--- src/rtl/pipe_ctrl_pkg.sv ---
// Shared types and constants for the pipeline controller.
// Stage indices match the index of the pipeline register that feeds that stage.
package pipe_ctrl_pkg;

    typedef enum logic [1:0] {
        ST_RUN      = 2'd0,
        ST_DRAIN    = 2'd1,
        ST_REDIRECT = 2'd2
    } state_e;

    localparam logic [2:0] STG_IF  = 3'd0;
    localparam logic [2:0] STG_ID  = 3'd1;
    localparam logic [2:0] STG_EX  = 3'd2;
    localparam logic [2:0] STG_MEM = 3'd3;
    localparam logic [2:0] STG_WB  = 3'd4;

    localparam logic [31:0] STALL_CNT_MAX = 32'hFFFF_FFFF;

endpackage

--- src/rtl/pipe_ctrl_stall_prio.sv ---
// Picks the latest pipeline stage that requests a stall (mem > ex > id > if).
module stall_prio
    import pipe_ctrl_pkg::*;
(
    input  logic       stallreq_if,
    input  logic       stallreq_id,
    input  logic       stallreq_ex,
    input  logic       stallreq_mem,
    output logic       stall_vld,
    output logic [2:0] stall_stage
);

    always_comb begin
        stall_vld   = 1'b1;
        stall_stage = STG_IF;
        if (stallreq_mem) begin
            stall_stage = STG_MEM;
        end else if (stallreq_ex) begin
            stall_stage = STG_EX;
        end else if (stallreq_id) begin
            stall_stage = STG_ID;
        end else if (stallreq_if) begin
            stall_stage = STG_IF;
        end else begin
            stall_vld = 1'b0;
        end
    end

endmodule

--- src/rtl/pipe_ctrl.sv ---
// Pipeline hazard/exception controller: stall enables, bubbles, flush and PC redirect.
// Only state, new_pc and stall_cnt are registered; all controls decode from state and inputs.
//
// state       | meaning
// ST_RUN      | normal flow, stalls honoured, exceptions accepted
// ST_DRAIN    | exception accepted, waiting for outstanding fetch to finish
// ST_REDIRECT | one-cycle PC redirect pulse to the fetch unit
module pipe_ctrl
    import pipe_ctrl_pkg::*;
(
    input  logic        clk,
    input  logic        rst,
    input  logic        stallreq_if,
    input  logic        stallreq_id,
    input  logic        stallreq_ex,
    input  logic        stallreq_mem,
    input  logic        except_valid,
    input  logic [31:0] except_pc,
    input  logic        fetch_busy,
    output logic        en_pc,
    output logic        en_if_id,
    output logic        en_id_ex,
    output logic        en_ex_mem,
    output logic        en_mem_wb,
    output logic        bubble_id_ex,
    output logic        bubble_ex_mem,
    output logic        bubble_mem_wb,
    output logic        flush,
    output logic        new_pc_valid,
    output logic [31:0] new_pc,
    output logic [31:0] stall_cnt
);

    state_e      state_q, state_d;
    logic [31:0] new_pc_q, new_pc_d;
    logic [31:0] stall_cnt_q, stall_cnt_d;
    logic        stall_vld;
    logic [2:0]  stall_stage;
    logic        stall_count_en;

    stall_prio u_stall_prio (
        .stallreq_if (stallreq_if),
        .stallreq_id (stallreq_id),
        .stallreq_ex (stallreq_ex),
        .stallreq_mem(stallreq_mem),
        .stall_vld   (stall_vld),
        .stall_stage (stall_stage)
    );

    always_ff @(posedge clk) begin
        if (rst) begin
            state_q     <= ST_RUN;
            new_pc_q    <= 32'd0;
            stall_cnt_q <= 32'd0;
        end else begin
            state_q     <= state_d;
            new_pc_q    <= new_pc_d;
            stall_cnt_q <= stall_cnt_d;
        end
    end

    always_comb begin
        state_d = state_q;
        case (state_q)
            ST_RUN: begin
                if (except_valid) begin
                    state_d = fetch_busy ? ST_DRAIN : ST_REDIRECT;
                end
            end
            ST_DRAIN: begin
                if (!fetch_busy) begin
                    state_d = ST_REDIRECT;
                end
            end
            ST_REDIRECT: state_d = ST_RUN;
            default:     state_d = ST_RUN;
        endcase
    end

    assign stall_count_en = (state_q == ST_RUN) && !except_valid && stall_vld;

    always_comb begin
        new_pc_d    = new_pc_q;
        stall_cnt_d = stall_cnt_q;
        if ((state_q == ST_RUN) && except_valid) begin
            new_pc_d = except_pc;
        end
        if (stall_count_en && (stall_cnt_q != STALL_CNT_MAX)) begin
            stall_cnt_d = stall_cnt_q + 32'd1;
        end
    end

    // Stall at stage k freezes every register up to the one feeding k and bubbles the next one.
    always_comb begin
        flush         = 1'b0;
        new_pc_valid  = 1'b0;
        en_pc         = 1'b1;
        en_if_id      = 1'b1;
        en_id_ex      = 1'b1;
        en_ex_mem     = 1'b1;
        en_mem_wb     = 1'b1;
        bubble_id_ex  = 1'b0;
        bubble_ex_mem = 1'b0;
        bubble_mem_wb = 1'b0;
        if (rst || (state_q == ST_DRAIN) || ((state_q == ST_RUN) && except_valid)) begin
            flush     = 1'b1;
            en_pc     = 1'b0;
            en_if_id  = 1'b0;
            en_id_ex  = 1'b0;
            en_ex_mem = 1'b0;
            en_mem_wb = 1'b0;
        end else if (state_q == ST_REDIRECT) begin
            new_pc_valid = 1'b1;
        end else if (state_q == ST_RUN && stall_vld) begin
            en_pc         = 1'b0;
            en_if_id      = (stall_stage < STG_ID);
            en_id_ex      = (stall_stage < STG_EX);
            en_ex_mem     = (stall_stage < STG_MEM);
            en_mem_wb     = (stall_stage < STG_WB);
            bubble_id_ex  = (stall_stage == STG_ID);
            bubble_ex_mem = (stall_stage == STG_EX);
            bubble_mem_wb = (stall_stage == STG_MEM);
        end else if (state_q != ST_RUN) begin
            flush     = 1'b1;
            en_pc     = 1'b0;
            en_if_id  = 1'b0;
            en_id_ex  = 1'b0;
            en_ex_mem = 1'b0;
            en_mem_wb = 1'b0;
        end
    end

    assign new_pc    = new_pc_q;
    assign stall_cnt = stall_cnt_q;

endmodule

--- config.mk ---
export PLATFORM = asap7
export DESIGN_NAME = pipe_ctrl
export DESIGN_NICKNAME = d
export VERILOG_FILES = /design/src/rtl/pipe_ctrl_pkg.sv /design/src/rtl/pipe_ctrl_stall_prio.sv /design/src/rtl/pipe_ctrl.sv
export SDC_FILE = /design/constraint.sdc
export NUM_CORES = 1
export LEC_CHECK = 0
export BUFFER_PORTS_ARGS = -buffer_cell BUFx2_ASAP7_75t_R
export CAP_MARGIN = 10
export CORE_ASPECT_RATIO = 1.75
export CORE_MARGIN = 1.5
export CORE_UTILIZATION = 45
export CORNER = BC
export DETAILED_ROUTE_END_ITERATION = 10
export GPL_ROUTABILITY_DRIVEN = 0
export MAX_ROUTING_LAYER = M5
export PLACE_DENSITY = 0.72
export RECOVER_POWER = 100
export SLEW_MARGIN = 20
export SYNTH_ARGS = -nofsm -noshare
export SYNTH_HDL_FRONTEND = slang
export SYNTH_SLANG_ARGS = --single-unit
--- constraint.sdc ---
# times in ps, capacitances in fF
create_clock -name clk -period 310 [get_ports clk]
set_input_delay 46.5 -clock clk [delete_from_list [all_inputs] [get_ports clk]]
set_output_delay 46.5 -clock clk [all_outputs]
set_load 2 [all_outputs]
==> results of run 1 <==
[power by group through the flow]
stage	logic (mW)	registers (mW)	clock network (mW)
global route	0.117	0.345	0.245
finish	0.111	0.345	0.233
global placement	0.111	0.356	0
detailed placement	0.112	0.356	0
floorplan	0.0790	0.355	0
CTS	0.112	0.345	0.235
[metal layers]
| metal | global-route usage [%] | up-vias | wire length [um] |
|---|---|---|---|
| M5 | 3.38 | 0 | 68 |
| M2 | 15.7 | 1981 | 425 |
| M3 | 16.3 | 195 | 550 |
| M7 | - | - | 0 |
| M4 | 2.45 | 57 | 86 |
| M6 | - | 0 | 0 |
| M1 | - | 1501 | - |
[state kept, by name (all words and copies together) (netlist names)]
name,count
new_pc,32
stall_cnt,32
state_q,2
[metrics by stage]
stage | cells | hold slack (ps) | worst slack (ps)
5_1_grt | 583 | 7.80 | 23.9
6_report | 583 | 10.4 | 33.7
3_3_place_gp | 568 | 41.8 | 71.2
2_1_floorplan | 374 | 37.7 | 82.9
4_1_cts | 583 | 9.12 | 31.9
3_5_place_dp | 568 | 41.4 | 69.4
[kinds of logic (layout without fill, tap and decap cells)]
group,Yosys count,after routing,synth area share (%)
AO/OA/AOI/OAI,85,85,21.1
buffers and inverters,94,205,10.5
flip-flops,66,66,41.2
XOR/XNOR,1,1,0.344
AND/OR/NAND/NOR,128,128,26.8
[cell usage in the layout, fill, tap and decap left out, types with 2 or more instances in the layout]
cell type / instances
BUFx2: 116
INVx1: 73
DFFHQNx1: 66
OA211x2: 46
OR2x2: 35
OR4x1: 18
AND3x1: 16
OR3x1: 14
OAI21x1: 11
AO21x1: 11
OR5x1: 9
BUFx4: 9
NOR2x1: 7
OA21x2: 7
OR4x2: 6
AOI211x1: 6
NAND2x1: 5
AOI21x1: 4
AND2x2: 4
OR2x4: 3
NOR3x1: 3
BUFx4f: 3
AND4x1: 2
NAND3x1: 2
OR3x4: 2
BUFx3: 2
[worst max-delay path, delay by kind of cell, from the launching register on]
kind / cells / cell delay, ps
simple gates: 4 / 103
flops: 1 / 56
buf+inv: 2 / 24
[how the worst max path moves through the flow]
stage	from	endpoint	slack [ps]	cells after the start
6_report	state_q[1]$_SDFFE_PP0P_	bubble_id_ex	34	6
5_1_grt	state_q[1]$_SDFFE_PP0P_	bubble_id_ex	24	6
4_1_cts	state_q[1]$_SDFFE_PP0P_	bubble_id_ex	32	6
3_5_place_dp	stallreq_mem	stall_cnt[22]$_SDFFE_PP0P_	69	6
3_3_place_gp	stallreq_mem	stall_cnt[27]$_SDFFE_PP0P_	71	6
2_1_floorplan	stall_cnt[15]$_SDFFE_PP0P_	stall_cnt[26]$_SDFFE_PP0P_	83	6
[layout make-up]
cell class	count	area (um2)	share of cell area (%)
Timing Repair Buffer	117	8.56	14.8
Sequential cell	66	19.2	33.2
Tap cell	98	2.86	4.93
Clock buffer	14	1.57	2.71
Inverter	73	3.19	5.50
Multi-Input combinational cell	214	22.5	38.8
Clock inverter	1	0.0729	0.126
==> out/metrics.cfg, run 1 <==
[outcome]
status = finished clean

[timing]
clock_skew_ps = 3.07
period_share_pct = 89.1
relSlewSlack_pct = 50.5
min_period_ps = 276
slew_viol_final = 0
fmaxAchievable_mhz = 3620
worst_pin_slew_ps = 158
rsz0062_at_grt = no
setup_tns_ps = 0
report.final.setup_viol = 0
finalHoldViolations = 0

[clocking]
cts_setup_buffers = 0
cts_buffers = 9
h-tree-depth = 3
cts_tree = done
clk_path_buf_depth = 2
cts_num_sinks = 66
cts_hold_buffers = 0
clock_latency_ps = 46
root_buffer = BUFx4
cts.reportedPaths.clkPinSlew_ps = 16
cts_resized = 0

[finish]
area_growth_pct = 24.3
num-fill-cells = 578
antenna_cells = 0
drive_above_1_share_pct = 48.9
nets = 521
final_area_um2 = 58.0
final_core_util_pct = 57.2

[hold_path]
worstHoldPathCells = 2
min_to = state_q[0]$_SDFFE_PP0P_
holdCritPathClass = in2reg
hold_start = fetch_busy

[yosys]
synth_seq_cells = 66
synth_area_leaders = DFFHQNx1 (41%), OA211x2 (11%), INVx1 (6.8%)
synth_top_area_cell = DFFHQNx1
avgSynthCellArea_um2 = 0.125
syn-num-nets = 414
synth_cell_types = 28
yosysMostFrequentCell = INVx1
syn_inst = 374
async_flop_share_pct = 0
yosys_warnings = 1
yosysSeqAreaShare_pct = 41.2
yosys.area.top_type_share_pct = 41.2
synth-main-ff-cell = DFFHQNx1
syn_area_um2 = 46.7
synthTopCellsByCount = INVx1 (73), DFFHQNx1 (66), OA211x2 (46)

[worst_setup_path]
crit_chain = AND3x1 > OR3x1 > OR3x1 > INVx1 > AND3x1 > BUFx2
worstPathRequired_ps = 264
crit_fanout = 8
crit_type = reg2out
cp-end-kind = output pin
reg2reg_setup_slack_ps = 69
start_kind = flip-flop
worst_path_max_delay_cell = DFFHQNx1
timing.rr.end = stall_cnt[17]$_SDFFE_PP0P_
crit_path_max_incr_delay_ps = 56
cp_data_arrival_time_ps = 230
r2r_start = stall_cnt[1]$_SDFFE_PP0P_
reg2regPathDepth = 5

[drt]
drc = 0
via_per_inst = 6.40
vias = 3734
drt_iter0_drc = 97
routedWlPerCell_um = 1.94
drt-pass1-iter-count = 4
drtAntennaViolNets = 0
drt-total-wl_mm = 1.13

[global_route]
grt_max_degree = 56
grt_first_pass_wirelength_mm = 1.75
grt-ovfl-total = 0
grt_pass1_vias = 3658
grtUsageTotal_pct = 10.1

[run]
maxCapViolCount = 0

[die]
num_io_pins = 114
die_area_um2 = 176
initial_core_util_pct = 46.0
rows = 49
die_x_um = 10.7
die_h_um = 16.5
core_area_um2 = 101

[place]
place_hpwl_um = 869
portBuffers = 113
placed_area_um2 = 56.4

[pwr]
p_per_area_nw_per_um2 = 11900
ir_drop_uv = 2740
pwr-share-comb_pct = 16.2
p_clk_share_pct = 33.8
finalPower_mw = 0.689
leakage_nw = 36.6
sw_frac_of_total_pct = 24.9
p_sw_mw = 0.171
seq_power_share_pct = 50.1
internal_power_mw = 0.517

Note: power is estimated with default switching activity, not from simulation.
==> run 2: changes to the inputs <==
- BUFFER_PORTS_ARGS: -buffer_cell BUFx2_ASAP7_75t_R -> -buffer_cell BUFx4_ASAP7_75t_R
==> run 2 against run 1 <==
  * Final area increased by 6.3%
  * Core utilization increased by 3.6 points
  * Non-clock buffer count unchanged
  * Largest cell class unchanged
==> out/metrics.cfg, run 2 (same netlist as run 1, synthesis figures left out) <==
[pwr]
leakage_nw = 40.8
p_per_area_nw_per_um2 = 12200
ir_drop_uv = 3500

[global_route]
grt_pass1_vias = 3628
grt_max_degree = 56
grt_first_pass_wirelength_mm = 1.75
grtUsageTotal_pct = 10.2
grt-ovfl-total = 0

[finish]
layout_commonest_cell = BUFx4
num-fill-cells = 568
nets = 521
final_area_um2 = 61.7
multi_input_area_um2 = 22.5
layout_common_cells = BUFx4 (122), INVx1 (73), DFFHQNx1 (66), OA211x2 (46), OR2x2 (35)
drive_above_1_share_pct = 48.8
antenna_cells = 0
regArea_um2 = 19.2
area_growth_pct = 32.1

[die]
die_h_um = 16.5
rows = 49
die_area_um2 = 176
initial_core_util_pct = 46.0
num_io_pins = 114
die_x_um = 10.7
core_area_um2 = 101

[clocking]
cts_num_sinks = 66
cts_buffers = 9
h-tree-depth = 3
cts_setup_buffers = 0
clock_latency_ps = 46
root_buffer = BUFx4
cts.reportedPaths.clkPinSlew_ps = 16
cts_hold_buffers = 0
clk_path_buf_depth = 2
cts_resized = 0
cts_tree = done

[outcome]
status = finished clean

[worst_setup_path]
crit_type = reg2out
cp-end-kind = output pin
reg2regPathDepth = 6
cp_data_arrival_time_ps = 234
crit_fanout = 8
timing.rr.end = stall_cnt[30]$_SDFFE_PP0P_
reg2reg_setup_slack_ps = 51
r2r_start = stall_cnt[15]$_SDFFE_PP0P_
worstPathRequired_ps = 264
start_kind = flip-flop

[timing]
relSlewSlack_pct = 50.6
period_share_pct = 90.4
report.final.setup_viol = 0
holdWs_ps = 15.9
finalHoldViolations = 0
worst_pin_slew_ps = 158
fmaxAchievable_mhz = 3570
slew_viol_final = 0
min_period_ps = 280
rsz0062_at_grt = no
clock_skew_ps = 2.88
setup_tns_ps = 0

[hold_path]
holdCritPathClass = in2reg
hold_start = fetch_busy
worstHoldPathCells = 2
min_to = state_q[0]$_SDFFE_PP0P_

[drt]
drt-total-wl_mm = 1.14
vias = 3731
via_per_inst = 6.41
routedWlPerCell_um = 1.96
drt-pass1-iter-count = 2
drtAntennaViolNets = 0
drc = 0
drt_iter0_drc = 65

[place]
portBuffers = 113
place_hpwl_um = 874
placed_area_um2 = 59.7

[run]
maxCapViolCount = 0

-- run 2: cell types whose count changed in the layout (fill, tap and decap cells not counted), sizes merged --
cell,delta
INV,-1
-- run 2: area by class of cell --
cell class | instances | share of cell area [%]
multi-input cells | 214 | 36.5
flip-flops and latches | 66 | 31.2
repair buffers | 117 | 19.2
inverters | 73 | 5.18
well taps | 98 | 4.63
clock buffers | 14 | 3.26
-- run 2: metal layers --
layer / vias to the layer above / wire (um) / GRT usage, %
M1: 1500 / - / -
M2: 1970 / 436 / 16.6
M3: 205 / 553 / 15.9
M4: 56 / 84 / 2.10
M5: 0 / 64 / 3.50
M6: 0 / 0 / -
M7: - / 0 / -
-- run 2: per-stage QoR --
step	power [mW]	util, %	instances	setup slack (ps)
2_1_floorplan	0.434	-	374	82.9
3_3_place_gp	0.484	58.9	568	60.5
3_5_place_dp	0.485	58.9	568	58.6
4_1_cts	0.756	60.8	582	28.1
5_1_grt	0.770	60.8	582	20.1
6_report	0.752	60.8	582	29.7
-- run 2: worst max-delay path, cell delays in order, from the launching register on --
cell and delay (ps):
DFFHQNx1 57, AND3x1 22, OR3x1 33, OR3x1 31, INVx1 9, AND3x1 18, BUFx4 19
-- run 2: how the worst max path moves through the flow --
stage | startpoint | to | slack (ps) | depth (start not counted)
6_report | state_q[1]$_SDFFE_PP0P_ | bubble_id_ex | 30 | 6
5_1_grt | state_q[1]$_SDFFE_PP0P_ | bubble_id_ex | 20 | 6
4_1_cts | state_q[1]$_SDFFE_PP0P_ | bubble_id_ex | 28 | 6
3_5_place_dp | stall_cnt[1]$_SDFFE_PP0P_ | stall_cnt[30]$_SDFFE_PP0P_ | 59 | 6
3_3_place_gp | stall_cnt[1]$_SDFFE_PP0P_ | stall_cnt[30]$_SDFFE_PP0P_ | 61 | 6
2_1_floorplan | stall_cnt[15]$_SDFFE_PP0P_ | stall_cnt[26]$_SDFFE_PP0P_ | 83 | 6
-- run 2: report_power, final --
| group | leakage [nW] | total [mW] | internal [mW] | switching, mW |
|---|---|---|---|---|
| registers | 10.7 | 0.345 | 0.339 | 0.00595 |
| logic | 28.3 | 0.129 | 0.0765 | 0.0522 |
| clock network | 1.73 | 0.279 | 0.167 | 0.112 |
==> run 3: changes to the inputs <==
- MAX_ROUTING_LAYER: M5 -> not set
- clock period: 310 -> 350 ps (I/O delays scaled with it)
==> run 3 against run 2 <==
  * Final area up 0.57%
  * Clock power rose by 3%
  * Clock skew about the same
  * First-iteration DRC count up 91%
  * Worst setup slack better by 32 ps
  * Core utilization rose by 0.35 points
  * Critical path type unchanged
  * Largest power group unchanged
  * Highest routed layer unchanged
==> out/metrics.cfg, run 3 (same netlist as run 1, synthesis figures left out) <==
[drt]
via_per_inst = 6.39
drtAntennaViolNets = 0
drt_iter0_drc = 124
drt-total-wl_mm = 1.15
drt-pass1-iter-count = 4
vias = 3723
routedWlPerCell_um = 1.98
drc = 0

[timing]
worst_pin_slew_ps = 152
finalHoldViolations = 0
period_share_pct = 82.5
holdWs_ps = 20.3
min_period_ps = 289
relSlewSlack_pct = 52.5
rsz0062_at_grt = no
report.final.setup_viol = 0
fmaxAchievable_mhz = 3460
slew_viol_final = 0
setup_tns_ps = 0
clock_skew_ps = 2.87

[worst_setup_path]
cp-end-kind = output pin
reg2reg_setup_slack_ps = 83
worst_path_max_delay_cell = DFFHQNx1
reg2regPathDepth = 6
r2r_start = stall_cnt[15]$_SDFFE_PP0P_
cp_data_arrival_time_ps = 236
crit_path_max_incr_delay_ps = 57
start_kind = flip-flop
crit_chain = AND3x1 > OR3x1 > OR3x1 > INVx1 > AND3x1 > BUFx4
crit_fanout = 8
worstPathRequired_ps = 298
crit_type = reg2out
timing.rr.end = stall_cnt[11]$_SDFFE_PP0P_

[die]
die_x_um = 10.7
die_h_um = 16.5
initial_core_util_pct = 46.0
num_io_pins = 114
die_area_um2 = 176
rows = 49
core_area_um2 = 101

[clocking]
cts_buffers = 9
cts.reportedPaths.clkPinSlew_ps = 17
cts_tree = done
cts_setup_buffers = 0
h-tree-depth = 3
cts_hold_buffers = 0
clk_path_buf_depth = 2
clock_latency_ps = 46
cts_resized = 0
root_buffer = BUFx4
cts_num_sinks = 66

[run]
maxCapViolCount = 0

[pwr]
leakage_nw = 41.1
ir_drop_uv = 3820
finalPower_mw = 0.706
p_per_area_nw_per_um2 = 11400

[place]
placed_area_um2 = 59.6
portBuffers = 113
place_hpwl_um = 884

[outcome]
status = finished clean

[global_route]
grt_max_degree = 56
grt_first_pass_wirelength_mm = 1.79
grt_pass1_vias = 3638
grtUsageTotal_pct = 7.96
grt-ovfl-total = 0

[hold_path]
worstHoldPathCells = 2
hold_start = fetch_busy
holdCritPathClass = in2reg
min_to = state_q[0]$_SDFFE_PP0P_

[finish]
layout_common_cells = BUFx4 (122), INVx1 (73), DFFHQNx1 (66), OA211x2 (46), OR2x2 (35)
nets = 520
area_growth_pct = 32.9
final_area_um2 = 62.0
antenna_cells = 0
num-fill-cells = 560
final_core_util_pct = 61.1
layout_commonest_cell = BUFx4
drive_above_1_share_pct = 48.9

run 3: worst max path at each step:
stage	to	startpoint	slack (ps)
2_1_floorplan	bubble_id_ex	state_q[1]$_SDFFE_PP0P_	123
3_3_place_gp	stall_cnt[29]$_SDFFE_PP0P_	stall_cnt[1]$_SDFFE_PP0P_	101
3_5_place_dp	stall_cnt[11]$_SDFFE_PP0P_	stall_cnt[1]$_SDFFE_PP0P_	98
4_1_cts	bubble_id_ex	state_q[1]$_SDFFE_PP0P_	61
5_1_grt	bubble_id_ex	state_q[1]$_SDFFE_PP0P_	52
6_report	bubble_id_ex	state_q[1]$_SDFFE_PP0P_	61
run 3: layout make-up:
cell class	count	area, um2	share of cell area, %
Clock buffer	15	2.36	3.81
Sequential cell	66	19.2	31.0
Tap cell	98	2.86	4.61
Inverter	73	3.19	5.15
Multi-Input combinational cell	214	22.5	36.3
Timing Repair Buffer	116	11.8	19.0
Clock inverter	1	0.0729	0.118
run 3: worst max-delay path: cells and delay by family (launching register included):
family | cells | cell delay (ps)
AND/OR/NAND/NOR | 4 | 104
flip-flops | 1 | 57
buffers and inverters | 2 | 27
run 3: metrics by stage:
| step | instances | setup WS, ps |
|---|---|---|
| after global placement | 567 | 101 |
| after CTS | 583 | 60.9 |
| final | 583 | 61.2 |
| after global routing | 583 | 52.2 |
| after floorplan | 374 | 123 |
| after detailed placement | 567 | 97.9 |
run 3: routing by layer:
| layer | routed length [um] | vias to the layer above | GRT usage, % |
|---|---|---|---|
| M5 | 64 | 0 | 3.21 |
| M3 | 570 | 224 | 16.7 |
| M6 | 0 | 0 | 0 |
| M4 | 100 | 62 | 2.63 |
| M7 | 0 | - | 0 |
| M1 | - | 1500 | - |
| M2 | 416 | 1937 | 16.0 |
run 3: where the power goes:
| part | switching (mW) | leakage (nW) | internal, mW |
|---|---|---|---|
| Sequential | 0.00546 | 10.7 | 0.300 |
| Clock | 0.106 | 2.15 | 0.181 |
| Combinational | 0.0462 | 28.3 | 0.0678 |
| Total | 0.157 | 41.1 | 0.548 |
